===== src/rtl/dmarb_pkg.sv =====
// Shared types for the data memory arbiter.
// State encoding, requester ids, alignment helper.
package dmarb_pkg;

  typedef enum logic [1:0] {
    ST_IDLE   = 2'd0,
    ST_GRANT  = 2'd1,
    ST_ACCESS = 2'd2,
    ST_RESP   = 2'd3
  } state_t;

  localparam logic ID_REQ0 = 1'b0;
  localparam logic ID_REQ1 = 1'b1;

  function automatic logic misaligned(
    input logic [1:0] lsb
  );
    return |lsb;
  endfunction

endpackage


===== src/rtl/data_mem_arbiter_rr_arb2.sv =====
// Two-way round-robin pick (combinational).
// req[1:0] in, last = previous winner; gnt_id/gnt_valid out.
module rr_arb2
  import dmarb_pkg::*;
(
  input  logic [1:0] req,
  input  logic       last,
  output logic       gnt_id,
  output logic       gnt_valid
);

  always_comb begin
    gnt_valid = |req;
    gnt_id    = ID_REQ0;
    unique case (1'b1)
      (req == 2'b11): gnt_id = ~last;
      (req == 2'b10): gnt_id = ID_REQ1;
      (req == 2'b01): gnt_id = ID_REQ0;
      default:        gnt_id = ID_REQ0;
    endcase
  end

endmodule


===== src/rtl/data_mem_arbiter.sv =====
// Shares one word-wide data memory port between req0/req1.
// Ports: reqN/weN/adrN/wdataN in, rdataN/ackN/errN out, busy, mem_* pins.
module data_mem_arbiter
  import dmarb_pkg::*;
#(
  parameter int AW = 32,
  parameter int DW = 32
) (
  input  logic          clk,
  input  logic          rst,
  input  logic          req0,
  input  logic          we0,
  input  logic [AW-1:0] adr0,
  input  logic [DW-1:0] wdata0,
  output logic [DW-1:0] rdata0,
  output logic          ack0,
  output logic          err0,
  input  logic          req1,
  input  logic          we1,
  input  logic [AW-1:0] adr1,
  input  logic [DW-1:0] wdata1,
  output logic [DW-1:0] rdata1,
  output logic          ack1,
  output logic          err1,
  output logic          busy,
  output logic [AW-1:0] mem_adr,
  output logic [DW-1:0] mem_din,
  output logic          mem_mrd,
  output logic          mem_mwr,
  input  logic [DW-1:0] mem_dout
);

  state_t        state;
  logic          last;
  logic          id_q;
  logic          we_q;
  logic [AW-1:0] adr_q;
  logic [DW-1:0] wdata_q;
  logic          gnt_id;
  logic          gnt_valid;
  logic          xfer;

  rr_arb2 u_arb (
    .req       ({req1, req0}),
    .last      (last),
    .gnt_id    (gnt_id),
    .gnt_valid (gnt_valid)
  );

  always_ff @(posedge clk) begin
    if (rst) begin
      state   <= ST_IDLE;
      last    <= ID_REQ1;
      id_q    <= ID_REQ0;
      we_q    <= 1'b0;
      adr_q   <= '0;
      wdata_q <= '0;
      busy    <= 1'b0;
      ack0    <= 1'b0;
      ack1    <= 1'b0;
      err0    <= 1'b0;
      err1    <= 1'b0;
      rdata0  <= '0;
      rdata1  <= '0;
    end else begin
      ack0   <= 1'b0;
      ack1   <= 1'b0;
      err0   <= 1'b0;
      err1   <= 1'b0;
      rdata0 <= '0;
      rdata1 <= '0;
      unique case (state)
        ST_IDLE: begin
          if (gnt_valid) begin
            id_q    <= gnt_id;
            last    <= gnt_id;
            we_q    <= gnt_id ? we1 : we0;
            adr_q   <= gnt_id ? adr1 : adr0;
            wdata_q <= gnt_id ? wdata1 : wdata0;
            busy    <= 1'b1;
            state   <= ST_GRANT;
          end
        end
        ST_GRANT: begin
          // misaligned: skip the memory cycle, answer with err
          if (misaligned(adr_q[1:0])) begin
            state <= ST_RESP;
            if (id_q == ID_REQ1) begin
              ack1 <= 1'b1;
              err1 <= 1'b1;
            end else begin
              ack0 <= 1'b1;
              err0 <= 1'b1;
            end
          end else begin
            state <= ST_ACCESS;
          end
        end
        ST_ACCESS: begin
          state <= ST_RESP;
          if (id_q == ID_REQ1) begin
            ack1   <= 1'b1;
            rdata1 <= we_q ? '0 : mem_dout;
          end else begin
            ack0   <= 1'b1;
            rdata0 <= we_q ? '0 : mem_dout;
          end
        end
        ST_RESP: begin
          state <= ST_IDLE;
          busy  <= 1'b0;
        end
        default: state <= ST_IDLE;
      endcase
    end
  end

  // strobes gated by rst so a reset in ACCESS kills the write
  assign xfer    = (state == ST_ACCESS) && !rst;
  assign mem_mrd = xfer && !we_q;
  assign mem_mwr = xfer && we_q;
  assign mem_adr = (state == ST_GRANT || state == ST_ACCESS)
                   ? adr_q : '0;
  assign mem_din = (state == ST_ACCESS) ? wdata_q : '0;

endmodule

===== config.mk =====
export PLATFORM = asap7
export DESIGN_NAME = data_mem_arbiter
export DESIGN_NICKNAME = d
export VERILOG_FILES = /design/src/rtl/dmarb_pkg.sv /design/src/rtl/data_mem_arbiter_rr_arb2.sv /design/src/rtl/data_mem_arbiter.sv
export SDC_FILE = /design/constraint.sdc
export NUM_CORES = 1
export LEC_CHECK = 0
export BUFFER_PORTS_ARGS = -buffer_cell BUFx2_ASAP7_75t_R
export CORE_MARGIN = 2
export CORE_UTILIZATION = 54
export CORNER = WC
export CTS_CLUSTER_SIZE = 12
export DETAILED_ROUTE_END_ITERATION = 8
export PLACE_DENSITY = 0.9
export SETUP_SLACK_MARGIN = 40.0
export SLEW_MARGIN = 20
export SYNTH_ARGS = -nofsm -noshare
export SYNTH_HDL_FRONTEND = slang
export SYNTH_SLANG_ARGS = --single-unit

===== constraint.sdc =====
# times in ps, capacitances in fF
create_clock -name clk -period 996 [get_ports clk]
set_input_delay 99.6 -clock clk [delete_from_list [all_inputs] [get_ports clk]]
set_output_delay 99.6 -clock clk [all_outputs]
set_load 0.5 [all_outputs]

==> flow_summary.html <==
<table>
<tr><th>Metric</th><th>Value</th></tr>
<tr><th colspan="2">Status</th></tr>
<tr><td>Result of the run</td><td>finished, final reports clean</td></tr>
<tr><th colspan="2">Synthesis</th></tr>
<tr><td>Netlist area before placement</td><td>92.5 µm²</td></tr>
<tr><td>Post-synthesis sequential element count</td><td>138</td></tr>
<tr><td>Sequential cell area fraction in the yosys report</td><td>43.5%</td></tr>
<tr><td>Total nets after synthesis</td><td>916</td></tr>
<tr><td>Yosys top cell by area</td><td>DFFHQNx1_ASAP7_75t_R</td></tr>
<tr><td>Share of the synthesized area in the top cell type</td><td>43.5%</td></tr>
<tr><td>Number of instances in the synthesized netlist</td><td>750</td></tr>
<tr><td>Cell variety after synth</td><td>19</td></tr>
<tr><td>Cell types with the largest area share after synthesis</td><td>DFFHQNx1_ASAP7_75t_R, OA211x2_ASAP7_75t_R, BUFx2_ASAP7_75t_R</td></tr>
<tr><td>Avg Inst Size Synth</td><td>0.123 µm²</td></tr>
<tr><td>Yosys warning count</td><td>1</td></tr>
<tr><th colspan="2">STA</th></tr>
<tr><td>Count of pins over their slew limit</td><td>0</td></tr>
<tr><td>Tmin final</td><td>683 ps</td></tr>
<tr><td>Slew Limit Headroom</td><td>26.5%</td></tr>
<tr><td>Actual slew at the worst max-slew pin</td><td>235 ps</td></tr>
<tr><td>Final clock period utilization by the worst path</td><td>68.6%</td></tr>
<tr><td>RSZ-0062 raised after global routing</td><td>no</td></tr>
<tr><td>Maximum clock rate</td><td>1460 MHz</td></tr>
<tr><td>Setup skew after layout</td><td>8.46 ps</td></tr>
<tr><td>Final number of hold-violating endpoints</td><td>0</td></tr>
<tr><td>Post-Route Setup TNS</td><td>0 ps</td></tr>
<tr><td>Total of endpoints with negative setup slack in the final report</td><td>0</td></tr>
<tr><th colspan="2">Finish</th></tr>
<tr><td>Multi-input logic area</td><td>38.6 µm²</td></tr>
<tr><td>Synth-to-Final Area Change</td><td>28.0%</td></tr>
<tr><td>Leading cell types in the layout, fill and taps excluded</td><td>BUFx2_ASAP7_75t_R, DFFHQNx1_ASAP7_75t_R, INVx1_ASAP7_75t_R, AND2x2_ASAP7_75t_R</td></tr>
<tr><td>Number of antenna diodes</td><td>0</td></tr>
<tr><td>Final core occ</td><td>71.7%</td></tr>
<tr><td>Combined flip-flop and latch cell area</td><td>40.3 µm²</td></tr>
<tr><td>Fraction of layout instances using a drive strength above 1</td><td>51.9%</td></tr>
<tr><td>Most common library cell in the layout ignoring fill and taps</td><td>BUFx2_ASAP7_75t_R</td></tr>
<tr><td>Final layout net count</td><td>1160</td></tr>
<tr><td>Count of filler cells inserted in the layout</td><td>734</td></tr>
<tr><th colspan="2">Routing</th></tr>
<tr><td>Vias after detailed routing</td><td>7229</td></tr>
<tr><td>Antenna-violating nets left</td><td>0</td></tr>
<tr><td>Detail Route M3 WL</td><td>1.03 mm</td></tr>
<tr><td>TritonRoute pass-1 iters</td><td>4</td></tr>
<tr><td>Wire length the detailed router placed on M2</td><td>772 µm</td></tr>
<tr><td>Number of DRC violations after detailed routing</td><td>0</td></tr>
<tr><td>Via-to-Cell Ratio</td><td>6.57</td></tr>
<tr><td>Routed length on M4</td><td>497 µm</td></tr>
<tr><td>Initial detailed-routing violation count</td><td>181</td></tr>
<tr><td>Wire length reported by the detailed router</td><td>2.56 mm</td></tr>
<tr><td>Wirelength per Cell</td><td>2.33 µm</td></tr>
<tr><th colspan="2">Place</th></tr>
<tr><td>Count of buffers inserted at the top-level ports</td><td>300</td></tr>
<tr><td>Post-DP HPWL</td><td>1.83 mm</td></tr>
<tr><td>RD Place Congestion</td><td>0.564</td></tr>
<tr><th colspan="2">Global routing</th></tr>
<tr><td>Maximum number of pins on one net before global-route repair</td><td>103</td></tr>
<tr><td>Via count of the first global-routing pass</td><td>6789</td></tr>
<tr><td>Remaining global-route overflow</td><td>0</td></tr>
<tr><td>Global-route usage over all layers</td><td>10.0%</td></tr>
<tr><td>Global-route wire length before repair</td><td>3.62 mm</td></tr>
<tr><th colspan="2">Floorplanning</th></tr>
<tr><td>Number of rows created at floorplan</td><td>47</td></tr>
<tr><td>Total core area</td><td>165 µm²</td></tr>
<tr><td>Chip Height</td><td>17.1 µm</td></tr>
<tr><td>Starting density of the core</td><td>56.0%</td></tr>
<tr><td>Die Footprint</td><td>292 µm²</td></tr>
<tr><td>Die Width</td><td>17.1 µm</td></tr>
<tr><td>Number of top-level pins</td><td>301</td></tr>
<tr><th colspan="2">Worst setup path</th></tr>
<tr><td>Startpoint class of the critical path</td><td>register</td></tr>
<tr><td>Setup CP Type</td><td>register to output pin</td></tr>
<tr><td>Max Fanout on Critical Path</td><td>21</td></tr>
<tr><td>CP required</td><td>896 ps</td></tr>
<tr><td>Arrival time at the worst endpoint</td><td>584 ps</td></tr>
<tr><td>Worst Reg-to-Reg Cells</td><td>7</td></tr>
<tr><td>Kind of capture point of the worst setup path</td><td>output pin</td></tr>
<tr><th colspan="2">Clock tree</th></tr>
<tr><td>Post-CTS clock slew at the launch and capture registers of the worst setup and hold paths</td><td>24 ps</td></tr>
<tr><td>CTS sink count</td><td>138</td></tr>
<tr><td>Source-to-sink clock delay at the later pin of the worst-skew pair</td><td>123 ps</td></tr>
<tr><td>Post-CTS setup buffers</td><td>0</td></tr>
<tr><td>CTS tree</td><td>done</td></tr>
<tr><td>Hold buffer count at CTS</td><td>22</td></tr>
<tr><td>Clk buf depth</td><td>2</td></tr>
<tr><td># resized after CTS</td><td>0</td></tr>
<tr><td>Max H-tree Level</td><td>4</td></tr>
<tr><td>Clock tree root driver cell</td><td>BUFx4_ASAP7_75t_R</td></tr>
<tr><td>Num CTS Buffers</td><td>17</td></tr>
<tr><th colspan="2">Flow run</th></tr>
<tr><td>Max Cap Viol</td><td>0</td></tr>
<tr><th colspan="2">Min path</th></tr>
<tr><td>Count of cells along the worst hold path</td><td>2</td></tr>
<tr><td>Classification of the worst-slack hold path</td><td>input port to register</td></tr>
<tr><th colspan="2">Power and ir drop</th></tr>
<tr><td>Max IR drop VDD</td><td>1.28 mV</td></tr>
<tr><td>Power per unit of standard cell area</td><td>3250 nW/µm²</td></tr>
<tr><td>Static leakage</td><td>1530 nW</td></tr>
</table>
==> through the flow <==
step	setup slack, ps	hold slack (ps)	cell area [µm²]	power (W)	std cells
after floorplan	583	94.9	92.5	0.000226	750
after global placement	438	109	108	0.000231	1033
after detailed placement	441	110	108	0.000232	1033
after CTS	305	0.00315	117	0.000384	1087
after global routing	283	4.85	118	0.000395	1101
final	313	10.0	118	0.000385	1101
==> per-layer routing <==
layer	vias up	share of wire [%]	global-route usage [%]
M7	-	0	0
M5	0	10	6.33
M2	3533	30	18.2
M4	180	19	8.21
M6	0	0	0
M1	2834	-	-
M3	682	40	17.2
==> registers in the layout, summed over array words and instances (netlist names) <==
name     flops
last         1
err1         1
rdata0      32
wdata_q     32
we_q         1
state        2
ack1         1
err0         1
id_q         1
rdata1      32
ack0         1
busy         1
adr_q       32
==> worst max-delay path, cell delays in order, from the launching register on <==
cell and delay [ps]:
DFFHQNx1_ASAP7_75t_R 111, INVx2_ASAP7_75t_R 31, NAND2x1_ASAP7_75t_R 29, AND2x2_ASAP7_75t_R 84
BUFx2_ASAP7_75t_R 123, NOR2x1_ASAP7_75t_R 40, BUFx2_ASAP7_75t_R 38
==> Yosys cell counts <==
cell                    n
OR3x2_ASAP7_75t_R       1
AOI21x1_ASAP7_75t_R     2
OA211x2_ASAP7_75t_R    67
OAI21x1_ASAP7_75t_R     1
BUFx2_ASAP7_75t_R      85
AND3x1_ASAP7_75t_R     68
BUFx12f_ASAP7_75t_R     4
OA21x2_ASAP7_75t_R      5
AO21x1_ASAP7_75t_R     68
AND2x2_ASAP7_75t_R     69
DFFHQNx1_ASAP7_75t_R  138
NOR2x1_ASAP7_75t_R     68
INVx1_ASAP7_75t_R      73
OR3x1_ASAP7_75t_R       1
NAND2x1_ASAP7_75t_R    67
BUFx3_ASAP7_75t_R      23
INVx2_ASAP7_75t_R       2
BUFx4f_ASAP7_75t_R      4
BUFx6f_ASAP7_75t_R      4
==> power by group <==
| part | switching, W | internal [W] |
|---|---|---|
| logic | 0.0000333 | 0.0000415 |
| registers | 0.00000907 | 0.000145 |
| clock network | 0.0000608 | 0.0000934 |
| total | 0.000103 | 0.000280 |
==> cell type report <==
cell class,count,share of cell area [%]
timing repair buffer,345,22.0
sequential,138,34.0
multi-input combinational,417,32.6
inverter,75,2.81
tap,94,2.32
clock buffer,21,4.32
clock inverter,11,1.93
==> kinds of logic after synthesis <==
group / after synthesis / share of synthesized area [%]
AND/OR/NAND/NOR: 274 / 25.9
buffers and inverters: 195 / 14.7
AO/OA/AOI/OAI: 143 / 15.8
flip-flops: 138 / 43.5
==> path summary, 6_finish.rpt <==
kind | from | to | slack, ps
worst max-delay path | state[0] | mem_adr[25] | 313
worst min-delay path | rst | state[1] | 10
worst max register to register | state[1] | adr_q[28] | 409
worst min register to register | id_q | err0 | 104
(Power assumes the default switching activity.)
